==> src/rtl/cix_seq.sv <==
// Sequential count-leading/trailing-zeros/ones and popcount unit, one C-bit chunk per cycle.
// Define CIX_SEQ_EARLY_EXIT_EN to end clz/ctz runs at the terminating chunk instead of after N chunks.
module cix_seq #(
  parameter int ORDER  = 5,
  parameter int CORDER = 3
) (
  input  logic                    clock,
  input  logic                    reset_n,
  input  logic                    in_valid,
  output logic                    in_ready,
  input  logic                    clz,
  input  logic                    ctz,
  input  logic                    inv,
  input  logic [(1<<ORDER)-1:0]   in,
  output logic                    out_valid,
  input  logic                    out_ready,
  output logic [ORDER:0]          out,
  output logic                    zero
);

  localparam int W  = 1 << ORDER;
  localparam int C  = 1 << CORDER;
  localparam int N  = W / C;
  localparam int IW = (ORDER > CORDER) ? (ORDER - CORDER) : 1;

  localparam logic [IW-1:0]  IDX_HI  = IW'(N - 1);
  localparam logic [IW-1:0]  IDX_ONE = IW'(1);
  localparam logic [ORDER:0] ONE     = (ORDER + 1)'(1);

  localparam logic [1:0] S_IDLE = 2'd0;
  localparam logic [1:0] S_RUN  = 2'd1;
  localparam logic [1:0] S_DONE = 2'd2;

  logic [1:0]     r_state;
  logic [W-1:0]   r_word;
  logic           r_clz;
  logic           r_ctz;
  logic [ORDER:0] r_acc;
  logic [IW-1:0]  r_idx;
  logic           r_stop;
  logic           r_zero;

  logic [W-1:0]   w_opnd;
  logic [C-1:0]   w_chunk;
  logic [ORDER:0] w_cnt;
  logic           w_single;
  logic           w_null;
  logic           w_hit;
  logic           w_last;
  logic [IW-1:0]  w_end_idx;

  function automatic logic [ORDER:0] f_lead_zeros(input logic [C-1:0] c);
    logic [ORDER:0] n;
    logic           hit;
    n   = '0;
    hit = 1'b0;
    for (int i = C - 1; i >= 0; i--) begin
      if (c[i]) hit = 1'b1;
      else if (!hit) n = n + ONE;
    end
    return n;
  endfunction

  function automatic logic [ORDER:0] f_trail_zeros(input logic [C-1:0] c);
    logic [ORDER:0] n;
    logic           hit;
    n   = '0;
    hit = 1'b0;
    for (int i = 0; i < C; i++) begin
      if (c[i]) hit = 1'b1;
      else if (!hit) n = n + ONE;
    end
    return n;
  endfunction

  function automatic logic [ORDER:0] f_zero_bits(input logic [C-1:0] c);
    logic [ORDER:0] n;
    n = '0;
    for (int i = 0; i < C; i++) begin
      if (!c[i]) n = n + ONE;
    end
    return n;
  endfunction

  assign w_opnd    = inv ? ~in : in;
  assign in_ready  = (r_state == S_IDLE);
  assign out_valid = (r_state == S_DONE);
  assign out       = r_acc;
  assign zero      = r_zero;

  always_comb begin
    w_chunk = r_word[C-1:0];
    for (int i = 0; i < N; i++) begin
      if (r_idx == IW'(i)) w_chunk = r_word[i*C +: C];
    end
  end

  always_comb begin
    w_single  = r_clz ^ r_ctz;
    w_null    = !r_clz && !r_ctz;
    w_hit     = w_single && (w_chunk != '0);
    w_end_idx = (r_clz && !r_ctz) ? '0 : IDX_HI;
    if (r_clz && r_ctz)  w_cnt = f_zero_bits(w_chunk);
    else if (r_clz)      w_cnt = f_lead_zeros(w_chunk);
    else if (r_ctz)      w_cnt = f_trail_zeros(w_chunk);
    else                 w_cnt = '0;
`ifdef CIX_SEQ_EARLY_EXIT_EN
    w_last = w_null || (r_idx == w_end_idx) || w_hit;
`else
    w_last = w_null || (r_idx == w_end_idx);
`endif
  end

  // operand and op latch: only consumed during RUN, so no reset needed
  always_ff @(posedge clock) begin
    if (r_state == S_IDLE && in_valid) begin
      r_word <= w_opnd;
      r_clz  <= clz;
      r_ctz  <= ctz;
    end
  end

  always_ff @(posedge clock or negedge reset_n) begin
    if (!reset_n) begin
      r_state <= S_IDLE;
      r_acc   <= '0;
      r_idx   <= '0;
      r_stop  <= 1'b0;
      r_zero  <= 1'b0;
    end else begin
      case (r_state)
        S_IDLE: begin
          if (in_valid) begin
            r_acc   <= '0;
            r_idx   <= (clz && !ctz) ? IDX_HI : '0;
            r_stop  <= 1'b0;
            r_zero  <= (w_opnd == '0);
            r_state <= S_RUN;
          end
        end
        S_RUN: begin
          // once a single-sided count has terminated, later chunks are ignored
          if (!r_stop) r_acc <= r_acc + w_cnt;
          if (w_hit)   r_stop <= 1'b1;
          if (w_last) begin
            r_state <= S_DONE;
          end else if (r_clz && !r_ctz) begin
            r_idx <= r_idx - IDX_ONE;
          end else begin
            r_idx <= r_idx + IDX_ONE;
          end
        end
        S_DONE: begin
          if (out_ready) r_state <= S_IDLE;
        end
        default: r_state <= S_IDLE;
      endcase
    end
  end

endmodule

==> config.mk <==
export PLATFORM = ihp-sg13g2
export DESIGN_NAME = cix_seq
export DESIGN_NICKNAME = d
export VERILOG_FILES = /design/src/rtl/cix_seq.sv
export SDC_FILE = /design/constraint.sdc
export NUM_CORES = 1
export LEC_CHECK = 0
export BUFFER_PORTS_ARGS = -buffer_cell sg13g2_buf_2
export CORE_UTILIZATION = 42
export CTS_BUF_LIST = sg13g2_buf_16
export DETAILED_ROUTE_END_ITERATION = 7
export HOLD_SLACK_MARGIN = 0.03
export SLEW_MARGIN = 15
export SYNTH_ARGS = -nofsm -noshare
export SYNTH_HDL_FRONTEND = slang
export SYNTH_SLANG_ARGS = --single-unit
export TNS_END_PERCENT = 30
==> constraint.sdc <==
create_clock -name clock -period 2.7 [get_ports clock]
set_input_delay 0 -clock clock [delete_from_list [all_inputs] [get_ports clock]]
set_output_delay 0 -clock clock [all_outputs]
set_load 0.05 [all_outputs]
==> ihp-sg13g2_excerpts/config.mk <==
# From ihp-sg13g2/config.mk (excerpt)
# A value set with ?= is a default, which the design's own settings replace.
export DONT_USE_CELLS += \
sg13g2_lgcp_1 \
sg13g2_sighold \
sg13g2_slgcp_1 \
sg13g2_dfrbp_2
export IO_PLACER_V ?= Metal2
export IO_PLACER_H ?= Metal3
export CORE_MARGIN ?= 17.5
export PLACE_DENSITY ?= 0.65
export MIN_ROUTING_LAYER    ?= Metal2
export MAX_ROUTING_LAYER    ?= Metal5
==> ihp-sg13g2_excerpts/tech.lef <==
# From ihp-sg13g2/lef/sg13g2_tech.lef (excerpt)
LAYER Metal2
  TYPE ROUTING ;
  DIRECTION VERTICAL ;
  PITCH 0.48 ;
  WIDTH 0.20 ;
END Metal2
LAYER Metal3
  TYPE ROUTING ;
  DIRECTION HORIZONTAL ;
  PITCH 0.42 ;
  WIDTH 0.20 ;
END Metal3
LAYER Metal4
  TYPE ROUTING ;
  DIRECTION VERTICAL ;
  PITCH 0.48 ;
  WIDTH 0.20 ;
END Metal4
LAYER Metal5
  TYPE ROUTING ;
  DIRECTION HORIZONTAL ;
  PITCH 0.42 ;
  WIDTH 0.20 ;
END Metal5
# From ihp-sg13g2/lef/sg13g2_stdcell.lef (excerpt)
SITE CoreSite
  CLASS CORE ;
  SIZE 0.48 BY 3.78 ;
END CoreSite
==> ihp-sg13g2_excerpts/setRC.tcl <==
# From ihp-sg13g2/setRC.tcl (excerpt)
# Resistance in kohm and capacitance in pF, per um of wire. Final timing uses extracted values instead.
set_layer_rc -layer Metal2 -resistance 2.53519E-03 -capacitance 1.69121E-04
set_layer_rc -layer Metal3 -resistance 1.54329E-03 -capacitance 1.82832E-04
set_layer_rc -layer Metal4 -resistance 6.31424E-04 -capacitance 1.66454E-04
set_layer_rc -layer Metal5 -resistance 6.84051E-04 -capacitance 8.57431E-05
set_wire_rc -signal -resistance 2.07259E-03 -capacitance 1.73072E-04
set_wire_rc -clock -resistance 2.48603E-03 -capacitance 1.44812E-04
==> ihp-sg13g2_excerpts/cells.lib <==
/* Parts of the Liberty data used for synthesis and timing (excerpt, values as in the source). It
   holds, for a selection of cell families, the type with the most instances after synthesis (run
   1). It also covers part of the worst setup path after synthesis (run 1). Some of that path's arcs
   have their delay table, with only the index points near the path's slews and loads. Where several
   tables fit an arc's edges, the slowest sets its delay; tables that set no delay on this path are
   left out. Everything else is left out. */
/* ihp-sg13g2/lib/sg13g2_stdcell_typ_1p20V_25C.lib */
library (sg13g2_stdcell_typ_1p20V_25C) {
  delay_model : table_lookup;
  capacitive_load_unit (1,pf);
  leakage_power_unit : "1pW";
  time_unit : "1ns";
  voltage_unit : "1V";
  nom_temperature : 25;
  nom_voltage : 1.2;
  operating_conditions (sg13g2_stdcell_typ_1p20V_25C) {
    process : 1;
    temperature : 25;
    voltage : 1.2;
  }
  lu_table_template (TIMING_DELAY_7x7ds1) {
    variable_1 : input_net_transition;
    variable_2 : total_output_net_capacitance;
  }
  cell (sg13g2_buf_8) {
    area : 23.5872;
    pin (X) {
      direction : "output";
      function : "A";
      timing () {
        related_pin : "A";
        timing_sense : positive_unate;
        timing_type : combinational;
        cell_rise (TIMING_DELAY_7x7ds1) {
          index_1 ("0.0186, 0.0966");
          index_2 ("0.001, 0.1872");
          values ( \
            "0.0558704, 0.128711", \
            "0.0936785, 0.167695" \
          );
        }
      }
    }
    pin (A) {
      direction : "input";
      capacitance : 0.00856578;
    }
  }
  cell (sg13g2_dfrbpq_1) {
    area : 48.9888;
    cell_leakage_power : 510.516;
    pin (Q) {
      direction : "output";
      function : "IQ";
      timing () {
        related_pin : "CLK";
        timing_sense : non_unate;
        timing_type : rising_edge;
        cell_rise (TIMING_DELAY_7x7ds1) {
          index_1 ("0.0186, 0.0966, 0.174");
          index_2 ("0.001, 0.0234, 0.039");
          values ( \
            "0.156312, 0.221556, 0.264872", \
            "0.193883, 0.259702, 0.303134", \
            "0.219552, 0.28525, 0.328671" \
          );
        }
      }
    }
    pin (CLK) {
      direction : "input";
      capacitance : 0.00276968;
    }
    pin (D) {
      direction : "input";
      capacitance : 0.00141962;
    }
    pin (RESET_B) {
      direction : "input";
      capacitance : 0.00508666;
    }
    ff (IQ,IQN) {
      clear : "RESET_B'";
      clocked_on : "CLK";
      next_state : "D";
    }
  }
  cell (sg13g2_mux4_1) {
    area : 38.1024;
    pin (X) {
      direction : "output";
      function : "(A0*(!S0*!S1))+(A1*(S0*!S1))+(A2*(!S0*S1))+(A3*(S0*S1))";
      timing () {
        related_pin : "S0";
        timing_sense : negative_unate;
        timing_type : combinational;
        when : "(A2 * !A3 * S1)";
        cell_fall (TIMING_DELAY_7x7ds1) {
          index_1 ("0.0186, 0.0966");
          index_2 ("0.001, 0.0234");
          values ( \
            "0.194835, 0.275779", \
            "0.234428, 0.315231" \
          );
        }
      }
    }
    pin (A0) {
      direction : "input";
      capacitance : 0.0027824;
    }
    pin (A1) {
      direction : "input";
      capacitance : 0.00275974;
    }
    pin (A2) {
      direction : "input";
      capacitance : 0.00278105;
    }
    pin (A3) {
      direction : "input";
      capacitance : 0.00284281;
    }
    pin (S0) {
      direction : "input";
      capacitance : 0.00824878;
    }
    pin (S1) {
      direction : "input";
      capacitance : 0.00501805;
    }
  }
  cell (sg13g2_nand2_1) {
    area : 7.2576;
    cell_leakage_power : 81.2456;
    pin (Y) {
      direction : "output";
      function : "!(A*B)";
    }
    pin (A) {
      direction : "input";
      capacitance : 0.00288593;
    }
    pin (B) {
      direction : "input";
      capacitance : 0.00297812;
    }
  }
  cell (sg13g2_nand4_1) {
    area : 10.8864;
    pin (Y) {
      direction : "output";
      function : "!(A*B*C*D)";
      timing () {
        related_pin : "C";
        timing_sense : negative_unate;
        timing_type : combinational;
        cell_rise (TIMING_DELAY_7x7ds1) {
          index_1 ("0.0186, 0.0966, 0.174");
          index_2 ("0.001, 0.0234");
          values ( \
            "0.0334166, 0.0978735", \
            "0.06469, 0.141592", \
            "0.0828102, 0.177369" \
          );
        }
      }
    }
    pin (A) {
      direction : "input";
      capacitance : 0.00287103;
    }
    pin (B) {
      direction : "input";
      capacitance : 0.00301034;
    }
    pin (C) {
      direction : "input";
      capacitance : 0.00302907;
    }
    pin (D) {
      direction : "input";
      capacitance : 0.00299934;
    }
  }
  cell (sg13g2_o21ai_1) {
    area : 9.072;
    cell_leakage_power : 126.64;
    pin (Y) {
      direction : "output";
      function : "!((A1+A2)*B1)";
      timing () {
        related_pin : "B1";
        timing_sense : negative_unate;
        timing_type : combinational;
        when : "(!A1 * A2)";
        cell_fall (TIMING_DELAY_7x7ds1) {
          index_1 ("0.0186, 0.0966");
          index_2 ("0.001, 0.0234");
          values ( \
            "0.0305325, 0.125421", \
            "0.0513187, 0.164905" \
          );
        }
      }
    }
    pin (A1) {
      direction : "input";
      capacitance : 0.00337155;
    }
    pin (A2) {
      direction : "input";
      capacitance : 0.0033406;
    }
    pin (B1) {
      direction : "input";
      capacitance : 0.00320963;
    }
  }
  cell (sg13g2_or4_1) {
    area : 14.5152;
    pin (X) {
      direction : "output";
      function : "(A+B+C+D)";
      timing () {
        related_pin : "C";
        timing_sense : positive_unate;
        timing_type : combinational;
        cell_fall (TIMING_DELAY_7x7ds1) {
          index_1 ("0.0186, 0.0966");
          index_2 ("0.001, 0.0234, 0.039");
          values ( \
            "0.166238, 0.252877, 0.294672", \
            "0.191865, 0.279143, 0.320768" \
          );
        }
      }
    }
    pin (A) {
      direction : "input";
      capacitance : 0.00258785;
    }
    pin (B) {
      direction : "input";
      capacitance : 0.00249715;
    }
    pin (C) {
      direction : "input";
      capacitance : 0.00246439;
    }
    pin (D) {
      direction : "input";
      capacitance : 0.00238229;
    }
  }
  cell (sg13g2_xnor2_1) {
    area : 14.5152;
    pin (Y) {
      direction : "output";
      function : "!(A^B)";
      timing () {
        related_pin : "A";
        timing_sense : non_unate;
        timing_type : combinational;
        cell_rise (TIMING_DELAY_7x7ds1) {
          index_1 ("0.0966, 0.174, 0.3294");
          index_2 ("0.001, 0.0234");
          values ( \
            "0.0819378, 0.218583", \
            "0.0990472, 0.246367", \
            "0.12188, 0.295512" \
          );
        }
      }
    }
    pin (A) {
      direction : "input";
      capacitance : 0.00562179;
    }
    pin (B) {
      direction : "input";
      capacitance : 0.00508831;
    }
  }
}
Use of the excerpt's cells after synthesis (run 1)
Instances and area: o21ai_1 (count 52, total area 471.7 um^2); nand2_1 (count 50, total area 362.9 um^2); dfrbpq_1 (count 46, total area 2253.5 um^2); xnor2_1 (count 39, total area 566.1 um^2); mux4_1 (count 8, total area 304.8 um^2); nand4_1 (count 4, total area 43.5 um^2); buf_8 (count 3, total area 70.8 um^2); or4_1 (count 1, total area 14.5 um^2); other types (25) (count 198, total area 1922.8 um^2); total (count 401, total area 6010.7 um^2).

Worst setup path after synthesis (run 1), arc by arc
Ideal clock, no wire load.

Path type: register -> register. Launch clock arrival: 0.0000 ns.

Arcs: dfrbpq_1 (timing arc CLK->Q, edge in and out rise->rise, slew at the input 0.0000 ns, fanout 1, output load 0.0087 pF, arc delay 0.1698 ns); buf_8 (timing arc A->X, edge in and out rise->rise, slew at the input 0.0467 ns, fanout 3, output load 0.0370 pF, arc delay 0.0837 ns); buf_16 (timing arc A->X, edge in and out rise->rise, slew at the input 0.0329 ns, fanout 10, output load 0.0622 pF, arc delay 0.0750 ns); mux4_1 (timing arc S0->X, edge in and out rise->fall, slew at the input 0.0299 ns, fanout 4, output load 0.0155 pF, arc delay 0.2528 ns); buf_8 (timing arc A->X, edge in and out fall->fall, slew at the input 0.0766 ns, fanout 10, output load 0.0307 pF, arc delay 0.1012 ns); xnor2_1 (timing arc B->Y, edge in and out fall->rise, slew at the input 0.0289 ns, fanout 2, output load 0.0088 pF, arc delay 0.0973 ns); xnor2_1 (timing arc A->Y, edge in and out rise->rise, slew at the input 0.1063 ns, fanout 7, output load 0.0232 pF, arc delay 0.2211 ns); or3_1 (timing arc A->X, edge in and out rise->rise, slew at the input 0.2202 ns, fanout 1, output load 0.0031 pF, arc delay 0.1519 ns); nand3_1 (timing arc C->Y, edge in and out rise->fall, slew at the input 0.0316 ns, fanout 2, output load 0.0088 pF, arc delay 0.1089 ns); o21ai_1 (timing arc B1->Y, edge in and out fall->rise, slew at the input 0.1025 ns, fanout 1, output load 0.0033 pF, arc delay 0.0611 ns); o21ai_1 (timing arc B1->Y, edge in and out rise->fall, slew at the input 0.0866 ns, fanout 4, output load 0.0109 pF, arc delay 0.0978 ns); or4_1 (timing arc C->X, edge in and out fall->fall, slew at the input 0.0855 ns, fanout 3, output load 0.0089 pF, arc delay 0.2188 ns); nand4_1 (timing arc C->Y, edge in and out fall->rise, slew at the input 0.0608 ns, fanout 1, output load 0.0051 pF, arc delay 0.0634 ns); mux2_1 (timing arc S->X, edge in and out rise->fall, slew at the input 0.0697 ns, fanout 1, output load 0.0014 pF, arc delay 0.1618 ns).

Arrival: 1.8646 ns. Required time: 2.5777 ns. Path slack: 0.7132 ns.

==> results_dict.tcl, run 1 <==
set metrics [dict create \
    cts_max_level 3 \
    worst_pin_slew_ns 0.2848 \
    wl_per_cell_um 22.88 \
    n_tap_cell 0 \
    power.total_mw 4.249 \
    rsz0062_at_grt "false" \
    arrival_ns 2.45 \
    maxSlewHeadroom 0.8864 \
    leakage_nw 465.5 \
    place_hpwl_mm 9.308 \
    synth_top_area_share 0.3749 \
    final_nets 533 \
    overflow 0 \
    firstDrtPassIters 4 \
    ir_worst_vdd_uv 10010 \
    outcome "complete, no violations" \
    p_int_mw 2.687 \
    die-area_sq_um 23910 \
    clockBufferDepth 2 \
    p_sw_frac 0.3675 \
    postCtsSetupBuffers 0 \
    hold_viol_final 0 \
    cts_tree "built" \
    maxCapViolations 0 \
    synth_cells 401 \
    grt_pass1_vias 3028 \
    drive_gt1_frac 0.1154 \
    synth_comb_area_leader "simple AND/OR/NAND/NOR gates" \
    finalMaxSlewViolations 0 \
    pwr-share-comb 0.491 \
    multi_input_area_sq_um 3338 \
    fmax_mhz 416.5 \
    cp-end-kind "flop" \
    rows 31 \
    synthDistinctLibCells 33 \
    die_y_um 154.6 \
    synth_xor_xnor_area_share 0.1038 \
    drv_fanout 0 \
    viasPerCell 6.055 \
    power.clock.fraction 0.163 \
    die_w_um 154.6 \
    metal3_length_mm 4.795 \
    metal2Wirelength_mm 5.980 \
    setup_violations 0 \
    hold_path_class "in2reg" \
    io_pins 48 \
    p_sw_mw 1.561 \
    clock-sinks 46 \
    yosys_warnings 1 \
    whs_ns 0.06872 \
    synth_top_cell_by_area "dfrbpq_1" \
    yosys.area_share.simple 0.2312 \
    drc 0 \
    seq_power_share 0.346 \
    port_buffers 47 \
    cp-start-kind "flop" \
    synth-main-ff-cell "dfrbpq_1" \
    period_share 0.8892 \
    insertion_delay_ns 0.16 \
    regArea_sq_um 2253 \
    worstPathRequired_ns 2.75 \
    grt_max_degree 9 \
    crit_fanout 8 \
    muxShareOfSynthArea 0.06279 \
    n_fill_cell 825 \
    p_per_area_nw_per_um2 603.0 \
    period_needed_ns 2.401 \
    avgSynthCellArea_sq_um 14.99 \
    antenna_found_initial 0 \
    clk_pin_slew_worst_paths_ns 0.02 \
    finClkSkew_ns 0.004881 \
    wirelength_mm 11.30 \
    synth_seq_cells 46 \
    drtIter0Drc 151 \
    core_area_sq_um 13950 \
    area_growth_pct 17.21 \
    cts_root_buffer "buf_16" \
    numCtsBuffers 9 \
    setup_tns_ns 0 \
    wl_metal4_um 527 \
    critPathKind "reg2reg" \
    synth-compound-area-share 0.1575 \
    vias 2991 \
    track_usage 0.06627 \
    final_core_util 0.5051 \
    grt_pass1_wl_mm 18.23 \
    synthTopCellsByArea "dfrbpq_1 (37%), xnor2_1 (9.4%), o21ai_1 (7.8%)" \
    netlist_area_sq_um 6011 \
    drtAntennaViolNets 0 \
    start_util 0.4309 \
    place_congestion 0.5546 \
    yosysSeqAreaShare 0.3749 \
    n_antenna_cell 0 \
]
[sequential cells by signal, summed over array words and instances (netlist names)]
register,count
out,6
r_clz,1
r_ctz,1
r_idx,2
r_state,2
r_stop,1
r_word,32
zero,1
[routing by layer]
metal | part of all wire | global-route usage | vias to the layer above
Metal3 | 0.42 | 0.1002 | 74
Metal5 | 0 | 0 | -
Metal1 | - | - | 1588
Metal4 | 0.047 | 0.0003837 | 0
Metal2 | 0.53 | 0.1730 | 1329
[final timing paths]
kind | start | to | slack (ns) | depth (start not counted)
max | r_idx[1]$_DFFE_PN0P_ | out[5]$_DFFE_PN0P_ | 0.30 | 11
max in group asynchronous | reset_n | r_idx[1]$_DFFE_PN0P_ | 1.97 | 3
min reg2reg | zero$_DFFE_PN0P_ | zero$_DFFE_PN0P_ | 0.28 | 2
min in group asynchronous | reset_n | out[5]$_DFFE_PN0P_ | 0.41 | 2
max reg2reg | r_idx[1]$_DFFE_PN0P_ | out[5]$_DFFE_PN0P_ | 0.30 | 11
min | in[11] | r_word[11]$_DFFE_PP_ | 0.07 | 3
[synthesized netlist by cell type, types with 10 or more instances]
cell type	number
o21ai_1	52
nand2_1	50
dfrbpq_1	46
xnor2_1	39
nor2_1	26
buf_1	24
a21oi_1	20
nor3_1	15
inv_1	13
a22oi_1	12
nor2b_1	10
[worst max-delay path, cell delays in order, from the launching register on]
cell and delay (ns):
dfrbpq_1 0.35, mux4_1 0.39, buf_1 0.15, xnor2_1 0.14, xnor2_1 0.23, a21o_1 0.16, a221oi_1 0.14, a21o_1 0.14
a21oi_1 0.10, a21oi_1 0.15, nand4_1 0.17, mux2_1 0.16
[power by group through the flow]
stage / Sequential [mW] / Combinational [mW] / Clock, mW
global placement: 1.49 / 2.02 / 0
detailed placement: 1.48 / 2.06 / 0
CTS: 1.48 / 2.07 / 0.701
floorplan: 1.44 / 1.78 / 0
finish: 1.47 / 2.09 / 0.691
global route: 1.50 / 2.32 / 0.729
[final cells by class]
cell class / count / share of cell area
Multi-Input combinational cell: 308 / 0.4739
Sequential cell: 46 / 0.3199
Clock buffer: 9 / 0.05794
Clock inverter: 2 / 0.001545
Inverter: 13 / 0.01004
Timing Repair Buffer: 82 / 0.1017
Tie cell: 34 / 0.03502
[placed cells by master, fill, tap and decap left out, drive strengths merged, types with 8 or more instances in the layout]
| master | netlist | routed |
|---|---|---|
| nand3 | 8 | 8 |
| inv | 13 | 15 |
| dfrbpq | 46 | 46 |
| nor3 | 15 | 15 |
| tiehi | 1 | 34 |
| nand2b | 8 | 8 |
| a22oi | 12 | 12 |
| and4 | 8 | 8 |
| nand2 | 50 | 50 |
| nor2 | 26 | 26 |
| xnor2 | 39 | 39 |
| o21ai | 52 | 52 |
| buf | 33 | 87 |
| a21oi | 21 | 21 |
| nor2b | 10 | 10 |
| mux4 | 8 | 8 |
[logic make-up after synthesis]
family | Yosys count
flip-flops | 46
XOR/XNOR | 43
multiplexers | 12
other | 1
buffers and inverters | 46
AND/OR/NAND/NOR | 157
AO/OA/AOI/OAI | 96
[metrics by stage]
step                cells  area (sq um)  setup WS [ns]
global placement      479          6561         0.4075
finish                494          7045         0.2992
detailed placement    479          6561         0.2909
CTS                   494          7045         0.2754
floorplan             434          6251         0.7132
global route          494          7045         0.1092
[timing repair]
action	CTS	global route
endpoints found under the hold margin	7	0
hold buffers	4	0
setup endpoints to repair	0	0
gates resized for setup	0	0
Power figures use the tool's default switching activity.
==> run 2: changes to the inputs <==
--- a/config.mk
+++ b/config.mk
@@ -10,6 +10,7 @@
 export CTS_BUF_LIST = sg13g2_buf_16
 export DETAILED_ROUTE_END_ITERATION = 7
 export HOLD_SLACK_MARGIN = 0.03
+export SETUP_SLACK_MARGIN = 0.3
 export SLEW_MARGIN = 15
 export SYNTH_ARGS = -nofsm -noshare
 export SYNTH_HDL_FRONTEND = slang
==> results_dict.tcl, run 2 (synthesized netlist as in run 1, its figures left out) <==
set metrics [dict create \
    outcome "complete, no violations" \
    clk_pin_slew_worst_paths_ns 0.02 \
    die-area_sq_um 23910 \
    drtIter0Drc 162 \
    wl_metal4_um 459 \
    place_hpwl_mm 9.308 \
    core_area_sq_um 13950 \
    postLayoutCellArea_sq_um 7145 \
    place_area_sq_um 6561 \
    finClkSkew_ns 0.004469 \
    critical-path-top-delay-family "compound AO/OA/AOI/OAI gates" \
    cts_tree "built" \
    largest_register "r_word" \
    worst_pin_slew_ns 0.2493 \
    period_needed_ns 2.250 \
    ir_worst_vdd_uv 7829 \
    cts_max_level 3 \
    n_antenna_cell 0 \
    cp-end-kind "flop" \
    firstDrtPassIters 4 \
    hold_viol_final 0 \
    leakage_nw 459.4 \
    final_nets 545 \
    slowest_delay_ns 0.29 \
    die_y_um 154.6 \
    track_usage 0.06635 \
    cp-start-kind "flop" \
    cp.depth 12 \
    wl_per_cell_um 22.62 \
    power.total_mw 4.383 \
    metal2_usage 0.1734 \
    n_tap_cell 0 \
    p_per_area_nw_per_um2 613.4 \
    cts_root_buffer "buf_16" \
    overflow 0 \
    crit_end "out[5]$_DFFE_PN0P_" \
    place_congestion 0.5546 \
    busiest_layer "Metal2" \
    largest_register_ffs 32 \
    viasPerCell 6.008 \
    wirelength_mm 11.45 \
    grt_pass1_wl_mm 18.26 \
    worstPathRequired_ns 2.75 \
    maxSlewHeadroom 0.9006 \
    crit_buf_inv 1 \
    hold_path_class "in2reg" \
    path_cells "mux4_1 > buf_1 > nor2_1 > mux2_1 > a221oi_1 > o21ai_1 > nand3b_1 > a21o_1 > a21oi_1 > a21oi_1 > nand4_1 > mux2_1" \
    metal2Wirelength_mm 6.142 \
    metal3_length_mm 4.844 \
    numCtsBuffers 9 \
    n_fill_cell 824 \
    worstRegToRegCells 12 \
    maxCapViolations 0 \
    rrSetupSlack_ns 0.45 \
    gr-usage-metal4 0.0003837 \
    fmax_mhz 444.4 \
    crit_fanout 7 \
    drv_fanout 0 \
    gr-usage-metal3 0.1002 \
    start_util 0.4309 \
    grt_max_degree 9 \
    insertion_delay_ns 0.16 \
    finalMaxSlewViolations 0 \
    startpoint "r_idx[0]$_DFFE_PN0P_" \
    reg2reg_to "out[5]$_DFFE_PN0P_" \
    die_w_um 154.6 \
    clock-sinks 46 \
    antenna_found_initial 0 \
    final_core_util 0.5122 \
    drive_gt1_frac 0.1265 \
    port_buffers 47 \
    setup_tns_ns 0 \
    final_cell_mix "o21ai_1 (52), buf_2 (52), nand2_1 (50)" \
    grt_pass1_vias 3035 \
    arrival_ns 2.30 \
    io_pins 48 \
    vias 3040 \
    cp_slowest_cell "mux4_1" \
    rows 31 \
    period_share 0.8334 \
    drc 0 \
    rsz0062_at_grt "false" \
    setup_violations 0 \
    clockBufferDepth 2 \
    area_growth_pct 18.87 \
    critPathKind "reg2reg" \
    regToRegStartpoint "r_idx[0]$_DFFE_PN0P_" \
    drtAntennaViolNets 0 \
]
## run 2: per-layer routing
layer,vias up,share of wire
Metal3,79,0.42
Metal5,-,0
Metal2,1351,0.54
Metal4,0,0.040
Metal1,1610,-
## run 2: repair_timing
action,CTS,global route
setup buffers,4,8
setup endpoints to repair,1,5
resized for setup,0,2
hold buffers,4,0
cloned,0,0
pin swaps,0,1
endpoints found under the hold margin,7,0
## run 2: where the power goes
part / internal (mW) / total, mW / switching [mW]
combinational: 0.958 / 2.22 / 1.26
clock: 0.486 / 0.690 / 0.203
sequential: 1.33 / 1.47 / 0.138
## run 2: cell type report
type,instances,area (sq um),area share
clock buffer,9,408.2,0.05714
clock inverter,2,10.89,0.001524
inverter,13,70.76,0.009904
multi-input combinational,308,3338,0.4672
sequential,46,2257,0.3159
tie,34,246.8,0.03454
timing repair buffer,94,812.9,0.1138
## run 2: worst min path at each step
stage                         start                endpoint  slack [ns]  cells after the start
after global routing          in[6]     r_word[6]$_DFFE_PP_        0.06                      3
after floorplan             reset_n      out[0]$_DFFE_PN0P_         0.1                      0
after CTS                     in[6]     r_word[6]$_DFFE_PP_        0.05                      3
after global placement    out_ready  r_state[1]$_DFFE_PN0P_        0.20                      3
final                        in[11]    r_word[11]$_DFFE_PP_        0.07                      3
after detailed placement  out_ready  r_state[1]$_DFFE_PN0P_        0.20                      3
## run 2: worst register-to-register path: stages (launching register included)
cell and delay [ns]:
dfrbpq_2 0.25, mux4_1 0.29, buf_1 0.14, nor2_1 0.19
mux2_1 0.15, a221oi_1 0.08, o21ai_1 0.18, nand3b_1 0.12
a21o_1 0.14, a21oi_1 0.10, a21oi_1 0.15, nand4_1 0.17
mux2_1 0.16
## run 2: per-stage QoR
stage	std cells	hold slack [ns]	worst slack, ns
after floorplan	434	0.09701	0.7132
after detailed placement	479	0.1988	0.2909
after global routing	506	0.05815	0.2799
final	506	0.06931	0.4498
after CTS	498	0.05303	0.3048
after global placement	479	0.1980	0.4075
